### src/rtl/cpu_pkg.sv
// Purpose: shared opcodes, state encoding and instruction field positions for the control unit.
// Latency: n/a (declarations only).
// Backpressure: n/a.
package cpu_pkg;

    // Opcode field values. Codes 0x0-0x9 double as the ALU select encoding.
    localparam logic [3:0] OP_NOP   = 4'h0;
    localparam logic [3:0] OP_ADD   = 4'h1;
    localparam logic [3:0] OP_SUB   = 4'h2;
    localparam logic [3:0] OP_NAND  = 4'h3;
    localparam logic [3:0] OP_SHL   = 4'h4;
    localparam logic [3:0] OP_SHR   = 4'h5;
    localparam logic [3:0] OP_OUT   = 4'h6;
    localparam logic [3:0] OP_IN    = 4'h7;
    localparam logic [3:0] OP_MOV   = 4'h8;
    localparam logic [3:0] OP_STORE = 4'h9;
    localparam logic [3:0] OP_BZ    = 4'hA;
    localparam logic [3:0] OP_BN    = 4'hB;
    localparam logic [3:0] OP_JMP   = 4'hC;
    localparam logic [3:0] OP_NOPD  = 4'hD;
    localparam logic [3:0] OP_NOPE  = 4'hE;
    localparam logic [3:0] OP_HLT   = 4'hF;

    // Flag bit positions within {Z,N}.
    localparam int Z_IDX = 1;
    localparam int N_IDX = 0;

    // Instruction byte fields: [7:4] opcode, [3:2] rd, [1:0] rs.
    localparam int OPC_HI = 7;
    localparam int OPC_LO = 4;
    localparam int RD_HI  = 3;
    localparam int RD_LO  = 2;
    localparam int RS_HI  = 1;
    localparam int RS_LO  = 0;

    typedef enum logic [2:0] {
        FETCH,
        DECODE,
        EXEC,
        WAIT_IN,
        WAIT_OUT,
        FETCH_IMM,
        BRANCH,
        HALT
    } state_t;

    function automatic logic is_branch(input logic [3:0] op);
        return (op == OP_BZ) || (op == OP_BN) || (op == OP_JMP);
    endfunction

endpackage

### src/rtl/branch_eval.sv
// Purpose: decide whether a branch opcode is taken given the latched {Z,N} flags.
// Latency: combinational.
// Backpressure: none.
// Ports: opcode (4, in), flags (2, in), taken (1, out; 0 for non-branch opcodes).
import cpu_pkg::*;

module branch_eval (
    input  logic [3:0] opcode,
    input  logic [1:0] flags,
    output logic       taken
);

    always_comb begin
        taken = 1'b0;
        case (opcode)
            OP_BZ:   taken = flags[Z_IDX];
            OP_BN:   taken = flags[N_IDX];
            OP_JMP:  taken = 1'b1;
            default: taken = 1'b0;
        endcase
    end

endmodule

### src/rtl/control_unit.sv
// Purpose: multi-cycle fetch/decode/execute sequencer driving ALU select, regfile/memory strobes, flags, branches and IN/OUT port.
// Latency: 3 cycles per ALU/MOV/STORE/NOP, 4 per branch, 3 + wait cycles per IN/OUT; HALT is terminal until rst.
// Backpressure: WAIT_IN holds with in_ready=1 until in_valid; WAIT_OUT holds with out_valid=1 until out_ready.
// Ports: clk/rst (sync active-high); pc/instr to the synchronous ROM; alu_sel/alu_flag to the ALU;
//        rf_ra/rf_rb/rf_wa/rf_we/rf_wsel to the register file; mem_we to data memory;
//        in_valid/in_ready and out_valid/out_ready port handshakes; flags (latched {Z,N}); halted.
import cpu_pkg::*;

module control_unit #(
    parameter int ADDR_W = 8
) (
    input  logic              clk,
    input  logic              rst,
    output logic [ADDR_W-1:0] pc,
    input  logic [7:0]        instr,
    output logic [3:0]        alu_sel,
    input  logic [1:0]        alu_flag,
    output logic [1:0]        rf_ra,
    output logic [1:0]        rf_rb,
    output logic [1:0]        rf_wa,
    output logic              rf_we,
    output logic              rf_wsel,
    output logic              mem_we,
    input  logic              in_valid,
    output logic              in_ready,
    output logic              out_valid,
    input  logic              out_ready,
    output logic [1:0]        flags,
    output logic              halted
);

    localparam logic [ADDR_W-1:0] PC_ONE = ADDR_W'(1);

    state_t      state;
    state_t      state_nxt;
    logic [7:0]  ir;
    logic [3:0]  op;
    logic [3:0]  dec_op;
    logic        taken;

    // Decoded fields come from the latched ir, so they hold steady through EXEC and the wait states.
    assign op     = ir[OPC_HI:OPC_LO];
    assign dec_op = instr[OPC_HI:OPC_LO];
    assign rf_ra  = ir[RD_HI:RD_LO];
    assign rf_rb  = ir[RS_HI:RS_LO];
    assign rf_wa  = ir[RD_HI:RD_LO];

    branch_eval u_branch_eval (
        .opcode (op),
        .flags  (flags),
        .taken  (taken)
    );

    always_ff @(posedge clk) begin
        if (rst) begin
            state <= FETCH;
            pc    <= '0;
            ir    <= '0;
            flags <= '0;
        end else begin
            state <= state_nxt;
            case (state)
                DECODE: begin
                    ir <= instr;
                    pc <= pc + PC_ONE;
                end
                EXEC: begin
                    case (op)
                        OP_ADD, OP_SUB, OP_NAND: flags <= alu_flag;
                        // Shifts report the shifted-out bit on Z; N keeps its previous meaning.
                        OP_SHL, OP_SHR:          flags[Z_IDX] <= alu_flag[Z_IDX];
                        default: ;
                    endcase
                end
                // instr here is the target byte read during FETCH_IMM.
                BRANCH: pc <= taken ? ADDR_W'(instr) : pc + PC_ONE;
                default: ;
            endcase
        end
    end

    always_comb begin
        state_nxt = state;
        alu_sel   = OP_NOP;
        rf_we     = 1'b0;
        rf_wsel   = 1'b0;
        mem_we    = 1'b0;
        in_ready  = 1'b0;
        out_valid = 1'b0;
        halted    = 1'b0;

        case (state)
            FETCH: state_nxt = DECODE;

            DECODE: begin
                if (dec_op == OP_IN)           state_nxt = WAIT_IN;
                else if (dec_op == OP_OUT)     state_nxt = WAIT_OUT;
                else if (is_branch(dec_op))    state_nxt = FETCH_IMM;
                else if (dec_op == OP_HLT)     state_nxt = HALT;
                else                           state_nxt = EXEC;
            end

            EXEC: begin
                state_nxt = FETCH;
                case (op)
                    OP_ADD, OP_SUB, OP_NAND, OP_SHL, OP_SHR, OP_MOV: begin
                        alu_sel = op;
                        rf_we   = 1'b1;
                    end
                    OP_STORE: begin
                        alu_sel = op;
                        mem_we  = 1'b1;
                    end
                    // NOP and the spare codes 0xD/0xE present a plain NOP to the ALU.
                    default: ;
                endcase
            end

            WAIT_IN: begin
                alu_sel  = OP_IN;
                in_ready = 1'b1;
                if (in_valid) begin
                    rf_we     = 1'b1;
                    rf_wsel   = 1'b1;
                    state_nxt = FETCH;
                end
            end

            WAIT_OUT: begin
                alu_sel   = OP_OUT;
                out_valid = 1'b1;
                if (out_ready) state_nxt = FETCH;
            end

            FETCH_IMM: state_nxt = BRANCH;
            BRANCH:    state_nxt = FETCH;
            HALT:      halted    = 1'b1;
            default:   state_nxt = FETCH;
        endcase

        // Reset aborts whatever is in flight: no write or transfer may land on the reset edge.
        if (rst) begin
            alu_sel   = OP_NOP;
            rf_we     = 1'b0;
            rf_wsel   = 1'b0;
            mem_we    = 1'b0;
            in_ready  = 1'b0;
            out_valid = 1'b0;
            halted    = 1'b0;
        end
    end

endmodule

### config.mk
export PLATFORM = asap7
export DESIGN_NAME = control_unit
export DESIGN_NICKNAME = d
export VERILOG_FILES = /design/src/rtl/cpu_pkg.sv /design/src/rtl/branch_eval.sv /design/src/rtl/control_unit.sv
export SDC_FILE = /design/constraint.sdc
export NUM_CORES = 1
export LEC_CHECK = 0
export BUFFER_PORTS_ARGS = -buffer_cell BUFx3_ASAP7_75t_R
export CORE_ASPECT_RATIO = 1.5
export CORE_MARGIN = 1
export CORE_UTILIZATION = 55
export CORNER = BC
export DETAILED_ROUTE_END_ITERATION = 8
export PLACE_DENSITY_LB_ADDON = 0.25
export SLEW_MARGIN = 20
export SYNTH_ARGS = -nofsm -noshare
export SYNTH_HDL_FRONTEND = slang
export SYNTH_SLANG_ARGS = --single-unit
### constraint.sdc
# times in ps, capacitances in fF
create_clock -name clk -period 370 [get_ports clk]
set_clock_uncertainty 15 [all_clocks]
set_input_delay 55.5 -clock clk [delete_from_list [all_inputs] [get_ports clk]]
set_output_delay 55.5 -clock clk [all_outputs]
set_load 1 [all_outputs]
==> results of run 1 <==
==> report_power, final <==
part | switching (mW) | internal (mW)
clock network | 0.0274 | 0.0145
logic | 0.0339 | 0.0381
registers | 0.0154 | 0.0972
total | 0.0767 | 0.150
==> flip-flops by register name (all words and copies together), names as in the netlist <==
register	count
ir	8
pc	8
state	3
flags	2
==> routing by layer <==
metal	track usage, %	wire length (um)	vias up
M6	0	0	0
M5	3.20	24	0
M3	17.7	255	119
M1	-	-	727
M4	3.18	48	26
M2	14.9	149	996
M7	0	0	-
==> layout by cell type (no fill, tap or decap) <==
| cell | instances |
|---|---|
| NAND3x1 | 1 |
| AO21x1 | 8 |
| OAI21x1 | 4 |
| AND4x1 | 7 |
| INVx1 | 26 |
| OR5x1 | 1 |
| BUFx3 | 39 |
| AOI221x1 | 1 |
| AO221x1 | 1 |
| AND3x1 | 8 |
| DFFHQNx1 | 21 |
| AND2x2 | 3 |
| OR3x1 | 8 |
| NAND2x1 | 17 |
| OA211x2 | 21 |
| AOI211x1 | 1 |
| OR2x2 | 5 |
| OR3x2 | 1 |
| AOI21x1 | 2 |
| XNOR2x1 | 1 |
| AO32x1 | 1 |
| OR4x1 | 11 |
| AO31x2 | 1 |
| INVx3 | 1 |
| AND2x4 | 1 |
| XOR2x2 | 1 |
| AOI22x1 | 1 |
| NOR2x1 | 8 |
| BUFx2 | 4 |
| AND5x1 | 1 |
| OA31x2 | 1 |
| INVx2 | 2 |
| OA21x2 | 10 |
| INVx5 | 1 |
==> through the flow <==
step	setup WS (ps)	hold slack (ps)	util (%)	instance area (sq um)	total power, mW
5_1_grt	59.8	13.3	66.6	26.1	0.233
3_3_place_gp	100	26.6	65.8	25.8	0.187
3_5_place_dp	98.2	27.6	65.8	25.8	0.188
6_report	64.6	13.6	66.6	26.1	0.227
4_1_cts	67.0	14.2	66.6	26.1	0.227
2_1_floorplan	128	24.9	-	22.7	0.179
==> cells by family (layout without fill, tap and decap cells) <==
logic type	Yosys count	in the layout	share of synthesized area, %
XOR/XNOR	2	2	1.48
flip-flops	21	21	27.0
AO/OA/AOI/OAI	52	52	26.9
AND/OR/NAND/NOR	72	72	29.8
buffers and inverters	51	73	14.7
==> Yosys cell counts, types with 2 or more instances <==
library cell   n  area [sq um]
INVx1         26          1.14
INVx2          2         0.117
AND4x1         7         0.714
OR2x2          5         0.437
NAND2x1       17          1.49
NOR2x1         8         0.700
DFFHQNx1      21          6.12
BUFx3          4         0.350
AOI21x1        2         0.233
OR3x1          8         0.700
BUFx4f         4         0.467
OAI21x1        4         0.467
BUFx6f         2         0.292
OA21x2        10          1.02
AO21x1         8         0.700
AND2x2         3         0.262
AND3x1         8         0.700
OR4x1         11          1.12
BUFx2         11         0.802
OA211x2       21          2.45
==> path summary, 6_finish.rpt <==
| kind | endpoint | cells past startpoint |
|---|---|---|
| min | pc[2]$_SDFFE_PP0P_ | 2 |
| min reg2reg | pc[5]$_SDFFE_PP0P_ | 1 |
| max reg2reg | pc[7]$_SDFFE_PP0P_ | 5 |
| max | alu_sel[0] | 6 |
==> layout make-up <==
type	count	area [sq um]	share of cell area (%)
Timing Repair Buffer	39	3.41	13.1
Clock buffer	4	0.292	1.12
Tap cell	56	1.63	6.26
Sequential cell	21	6.12	23.5
Inverter	30	1.43	5.47
Multi-Input combinational cell	126	13.2	50.6
==> summary.md, run 1 <==
| Metric | Value |
|---|---|
| Critical path cell sequence | `INVx1, AND4x1, AND4x1, OA21x2, OR2x2, BUFx3` |
| Setup bufs post-CTS | `0` |
| Kind of critical path | `reg2out` |
| PortBufs | `39` |
| RD Place Congestion | `0.552` |
| Worst-Skew Late Latency | `35 ps` |
| Maximum clock path buffer count | `2` |
| Worst Hold Class | `in2reg` |
| Antenna-violating nets left | `0` |
| Top Family by Delay on Critical Path | `simple AND/OR/NAND/NOR gates` |
| Final hold violations | `0` |
| Worst path arrival time | `235 ps` |
| I/O pin count | `40` |
| Final Cycle Share | `82.5%` |
| Final WL | `478 um` |
| N_diodes | `0` |
| Worst setup path start | `state[1]$_SDFFE_PP0P_` |
| Die height | `9.86 um` |
| Global-route wire length before repair | `760 um` |
| # hold bufs at CTS | `0` |
| Register area share after synthesis | `27.0%` |
| Inst Count DP | `272` |
| Final setup fails | `0` |
| Slew headroom | `75.9%` |
| CTS tree | `built` |
| Critical path data required time | `300 ps` |
| Most frequent CP cell | `AND4x1` |
| Pre-Repair DR Iteration Count | `2` |
| Reg clk slew, reported paths | `28 ps` |
| Die Span X | `7.24 um` |
| Starting density of the core | `57.9%` |
| Layout cell share with drive strength beyond 1 | `41.4%` |
| CTS resizes | `0` |
| Vias in the first global route | `1766` |
| Largest net degree at the start of global routing | `25` |
| Maximum VDD drop | `0.00348 V` |
| Root Buffer | `BUFx2` |
| All-Layer GR Usage | `8.10%` |
| FP Rows | `28` |
| Worst Hold Launch | `rst` |
| Ys async rst share | `0%` |
| Seq cells post-synth | `21` |
| Leakage | `16.9 nW` |
| Avg WL per Cell | `1.73 um` |
| R2r setup slk | `127 ps` |
| Area grow syn2layout | `15.1%` |
| Main flop type after synthesis | `DFFHQNx1` |
| Max cap viols | `0` |
| Tightest Pin Transition | `77.2 ps` |
| Initial DRC Count | `37` |
| Syn_area_per_cell | `0.115 sq um` |
| CP max FO | `12` |
| # fillers | `229` |
| Setup TNS | `0 ps` |
| Slowest CP cell | `DFFHQNx1` |
| Power Density | `8680 mW/mm^2` |
| Ys Warns | `1` |
| Post-detail-place hpwl | `367 um` |
| Final worst path period need | `305 ps` |
| Crit start category | `flop` |
| CTS Sinks | `21` |
| Gate count after technology mapping | `198` |
| Fin nets | `235` |
| DRC | `0` |
| CTS buffer count | `3` |
| Unrepaired setup endpoints after global routing | `no` |
| Slew Viols, Final | `0` |
| Die ar. | `71.4 sq um` |
| Non-Filler Instances | `276` |
| R2r startpoint | `state[2]$_SDFFE_PP0P_` |
| Grt ovf | `0` |
| Count of different cell masters after synthesis | `36` |
| Buf+Inv Stages, Crit Path | `2` |
| Syn nets | `212` |
| Crit path largest cell delay | `68 ps` |
| Total core area | `39.2 sq um` |
| Maximum clock frequency | `3270 MHz` |
| Synth Cell Area | `22.7 sq um` |
| H-tree levels | `1` |
| Crit path capture type | `primary output` |
| Via density | `6.77` |
| Via count | `1868` |
| Status | `complete, no violations` |
No activity file was read; power rests on OpenSTA's default activity.
==> inputs of run 2 (changes only) <==
Clock period 370 ps to 290 ps, I/O delays scaled along.
==> summary.md, run 2 (synthesis gave the netlist of run 1 again) <==
| Metric | Value |
|---|---|
| Status | `complete, no violations` |
| Total core area | `39.2 sq um` |
| Max cap viols | `0` |
| Tightest Pin Transition | `78.9 ps` |
| Critical path data required time | `232 ps` |
| Die ar. | `71.4 sq um` |
| M4 wire len | `48 um` |
| Avg WL per Cell | `1.72 um` |
| PortBufs | `39` |
| Final worst path period need | `278 ps` |
| Slew headroom | `75.3%` |
| Die height | `9.86 um` |
| Pre-Repair DR Iteration Count | `4` |
| N_diodes | `0` |
| Fin nets | `237` |
| Reg clk slew, reported paths | `30 ps` |
| CTS tree | `built` |
| Commonest non-fill, non-tap cell in the layout | `BUFx3` |
| Power Density | `11800 mW/mm^2` |
| Worst-Skew Late Latency | `36 ps` |
| RD Place Congestion | `0.530` |
| CTS buffer count | `3` |
| DRC | `0` |
| Via density | `6.62` |
| Register area | `6.12 sq um` |
| Area grow syn2layout | `16.6%` |
| Kind of critical path | `reg2out` |
| M3 global-route usage | `18.6%` |
| Initial DRC Count | `30` |
| Critical path cell sequence | `AND3x1, OR5x1, NOR2x1, OA21x2, OR2x2, BUFx3` |
| CP max FO | `11` |
| Crit path largest cell delay | `65 ps` |
| Slew Viols, Final | `0` |
| Post-detail-place hpwl | `375 um` |
| Most Crowded Layer GR | `M3` |
| CTS Sinks | `21` |
| Vias in the first global route | `1688` |
| Worst Hold Class | `in2reg` |
| Post-route design area | `26.4 sq um` |
| Setup bufs post-CTS | `0` |
| Slowest CP cell | `DFFHQNx1` |
| Antenna-violating nets left | `0` |
| Grt ovf | `0` |
| Maximum clock path buffer count | `2` |
| Post-DP Area | `26.0 sq um` |
| Routing usage on M4 | `3.12%` |
| Final hold violations | `0` |
| Root Buffer | `BUFx2` |
| Die Span X | `7.24 um` |
| H-tree levels | `1` |
| Leakage | `17.2 nW` |
| Maximum clock frequency | `3600 MHz` |
| Biggest registers after layout | `ir: 8 flops, pc: 8 flops, state: 3 flops` |
| GR Util M2 | `16.2%` |
| Area used by multi-input combinational logic | `13.2 sq um` |
| # hold bufs at CTS | `0` |
| Non-Filler Instances | `278` |
| CTS resizes | `0` |
| Final setup fails | `0` |
| I/O pin count | `40` |
| All-Layer GR Usage | `8.48%` |
| FP Rows | `28` |
| Final WL | `479 um` |
| Crit path capture type | `primary output` |
| Most frequent cells in the layout | `BUFx3 (41), INVx1 (26), OA211x2 (21), DFFHQNx1 (21), NAND2x1 (17)` |
| Global-route wire length before repair | `786 um` |
| Layout cell share with drive strength beyond 1 | `41.9%` |
| Worst path arrival time | `219 ps` |
| Wl on M2 | `157 um` |
| Setup TNS | `0 ps` |
| Inst Count DP | `274` |
| Via count | `1839` |
| Final Cycle Share | `95.7%` |
| Maximum VDD drop | `0.00449 V` |
| # fillers | `232` |
| Routed length on M3 | `254 um` |
| Starting density of the core | `57.9%` |
| Crit start category | `flop` |
| Largest net degree at the start of global routing | `25` |
| Unrepaired setup endpoints after global routing | `no` |
run 2: changes by cell type in the layout (fill, tap and decap cells not counted), sizes merged:
cell | before | now
BUF | 43 | 45
run 2: final timing paths:
path,to,from,slack [ps],depth (start not counted)
max,alu_sel[0],ir[5]$_SDFFE_PP0P_,12,6
min,pc[2]$_SDFFE_PP0P_,rst,4,2
max reg2reg,pc[7]$_SDFFE_PP0P_,state[2]$_SDFFE_PP0P_,51,5
min reg2reg,pc[5]$_SDFFE_PP0P_,pc[5]$_SDFFE_PP0P_,31,1
run 2: cell type report:
type / instances / area share [%]
Tap cell: 56 / 6.18
Timing Repair Buffer: 41 / 13.6
Multi-Input combinational cell: 126 / 50.0
Sequential cell: 21 / 23.2
Inverter: 30 / 5.41
Clock buffer: 4 / 1.71
run 2: layer usage:
layer	vias to the layer above	part of all wire, %
M1	731	-
M2	968	33
M5	0	3.8
M4	20	10
M7	-	0
M6	0	0
M3	120	53
run 2: power by group:
| group | internal, mW | switching [mW] |
|---|---|---|
| clock network | 0.0375 | 0.0369 |
| logic | 0.0495 | 0.0446 |
| registers | 0.124 | 0.0185 |
run 2: critical path, delay by kind of cell, from the launching register on:
kind | cells | cell delay (ps)
flip-flops | 1 | 65
buffers and inverters | 1 | 12
AO/OA/AOI/OAI | 1 | 17
AND/OR/NAND/NOR | 4 | 88
run 2: stage by stage:
step | power (mW) | hold WS (ps) | worst slack [ps] | util, %
2_1_floorplan | 0.228 | 24.9 | 71.7 | -
3_3_place_gp | 0.239 | 27.2 | 58.3 | 66.3
3_5_place_dp | 0.240 | 29.2 | 52.9 | 66.3
4_1_cts | 0.311 | 3.15 | 13.9 | 67.4
5_1_grt | 0.319 | 2.78 | 7.01 | 67.4
6_report | 0.311 | 3.56 | 12.4 | 67.4
==> inputs of run 3 (changes only) <==
Settings changed: MAX_ROUTING_LAYER set to M5.
==> summary.md, run 3 (synthesis gave the netlist of run 1 again) <==
| Metric | Value |
|---|---|
| Status | `complete, no violations` |
| Reg clk slew, reported paths | `28 ps` |
| N_diodes | `0` |
| Hold endpoint | `pc[2]$_SDFFE_PP0P_` |
| Max cap viols | `0` |
| R2r setup slk | `52 ps` |
| CTS tree | `built` |
| Slowest CP cell | `DFFHQNx1` |
| CTS Sinks | `21` |
| Most frequent cells in the layout | `BUFx3 (41), INVx1 (26), OA211x2 (21), DFFHQNx1 (21), NAND2x1 (17)` |
| Critical path cell sequence | `AND3x1, OR5x1, NOR2x1, OA21x2, OR2x2, BUFx3` |
| Reg2Reg Depth | `5` |
| Grt ovf | `0` |
| Setup TNS | `0 ps` |
| Worst path arrival time | `218 ps` |
| Worst-Skew Late Latency | `35 ps` |
| Crit path largest cell delay | `65 ps` |
| Maximum clock path buffer count | `2` |
| Starting density of the core | `57.9%` |
| Commonest non-fill, non-tap cell in the layout | `BUFx3` |
| Final Cycle Share | `95.4%` |
| Setup bufs post-CTS | `0` |
| Slew headroom | `76.1%` |
| Crit path capture type | `primary output` |
| Die ar. | `71.4 sq um` |
| Maximum clock frequency | `3610 MHz` |
| Die height | `9.86 um` |
| All-Layer GR Usage | `11.1%` |
| Total core area | `39.2 sq um` |
| Kind of critical path | `reg2out` |
| I/O pin count | `40` |
| PortBufs | `39` |
| Power Density | `11100 mW/mm^2` |
| # hold bufs at CTS | `0` |
| RD Place Congestion | `0.596` |
| Initial DRC Count | `51` |
| Biggest registers after layout | `ir: 8 flops, pc: 8 flops, state: 3 flops` |
| Final setup fails | `0` |
| Global-route wire length before repair | `804 um` |
| CTS resizes | `0` |
| Via density | `6.60` |
| Post-detail-place hpwl | `379 um` |
| FP Rows | `28` |
| Largest net degree at the start of global routing | `25` |
| Buf+Inv Stages, Crit Path | `1` |
| R2r startpoint | `state[2]$_SDFFE_PP0P_` |
| Vias in the first global route | `1746` |
| Leakage | `17.0 nW` |
| Root Buffer | `BUFx2` |
| CTS buffer count | `3` |
| Avg WL per Cell | `1.77 um` |
| Critical path data required time | `232 ps` |
| Final worst path period need | `277 ps` |
| Antenna-violating nets left | `0` |
| Die Span X | `7.24 um` |
| Worst Hold Launch | `rst` |
| Worst Hold Class | `in2reg` |
| Final WL | `491 um` |
| Unrepaired setup endpoints after global routing | `no` |
| Maximum VDD drop | `0.00442 V` |
| Hold Path Cell Cnt | `2` |
| Pre-Repair DR Iteration Count | `2` |
| Slew Viols, Final | `0` |
| Crit start category | `flop` |
| Layout cell share with drive strength beyond 1 | `41.9%` |
| Final hold violations | `0` |
| DRC | `0` |
| Area grow syn2layout | `15.9%` |
| H-tree levels | `1` |
| Fin nets | `237` |
| RR Endpoint | `pc[7]$_SDFFE_PP0P_` |
| Hold Worst Slack | `3.65 ps` |
| Tightest Pin Transition | `76.6 ps` |
| CP max FO | `11` |
| Top Family by Delay on Critical Path | `simple AND/OR/NAND/NOR gates` |
| Via count | `1835` |
==> run 3: cell count changes in the layout (fill, tap and decap cells not counted) <==
cell	delta
BUFx2	+1
BUFx12	-1
==> run 3: worst register-to-register path, delay by kind of cell, from the launching register on <==
family           cells  stage delay [ps]
AND/OR/NAND/NOR      5              147
flip-flops           1               69
==> run 3: power breakdown <==
part / switching, mW / leakage, nW / internal, mW / total [mW]
clock network: 0.0349 / 0.174 / 0.0185 / 0.0534
logic: 0.0449 / 13.4 / 0.0495 / 0.0944
registers: 0.0186 / 3.42 / 0.124 / 0.143
==> run 3: per-stage QoR <==
| step | utilization, % | cell area [sq um] | cells | total power, mW | setup WS [ps] |
|---|---|---|---|---|---|
| 2_1_floorplan | - | 22.7 | 198 | 0.228 | 71.7 |
| 3_3_place_gp | 66.3 | 26.0 | 274 | 0.239 | 58.1 |
| 3_5_place_dp | 66.3 | 26.0 | 274 | 0.240 | 52.2 |
| 4_1_cts | 67.0 | 26.3 | 278 | 0.290 | 15.8 |
| 5_1_grt | 67.0 | 26.3 | 278 | 0.297 | 8.18 |
| 6_report | 67.0 | 26.3 | 278 | 0.290 | 13.3 |
==> run 3: worst max-delay path by stage <==
stage                                from                 end  slack, ps  cells after the start
finish                 ir[5]$_SDFFE_PP0P_          alu_sel[0]         13                      6
global placement    state[2]$_SDFFE_PP0P_  pc[6]$_SDFFE_PP0P_         58                      5
CTS                    ir[5]$_SDFFE_PP0P_          alu_sel[0]         16                      6
global route        state[2]$_SDFFE_PP0P_          alu_sel[0]          8                      6
floorplan                             rst          alu_sel[0]         72                      7
detailed placement  state[2]$_SDFFE_PP0P_  pc[7]$_SDFFE_PP0P_         52                      5
==> run 3: routing by layer <==
| layer | track usage, % | part of all wire [%] | routed length (um) | vias up |
|---|---|---|---|---|
| M7 | - | 0 | 0 | - |
| M6 | - | 0 | 0 | 0 |
| M5 | 2.29 | 2.9 | 14 | 0 |
| M4 | 2.76 | 8.8 | 43 | 19 |
| M3 | 19.2 | 55 | 270 | 109 |
| M2 | 16.7 | 33 | 163 | 975 |
| M1 | - | - | - | 732 |
==> run 3: area by class of cell <==
| cell class | count | area (sq um) |
|---|---|---|
| clock buffer | 4 | 0.292 |
| fill | 236 | 12.9 |
| inverter | 30 | 1.43 |
| multi-input combinational | 126 | 13.2 |
| sequential | 21 | 6.12 |
| tap | 56 | 1.63 |
| timing repair buffer | 41 | 3.59 |
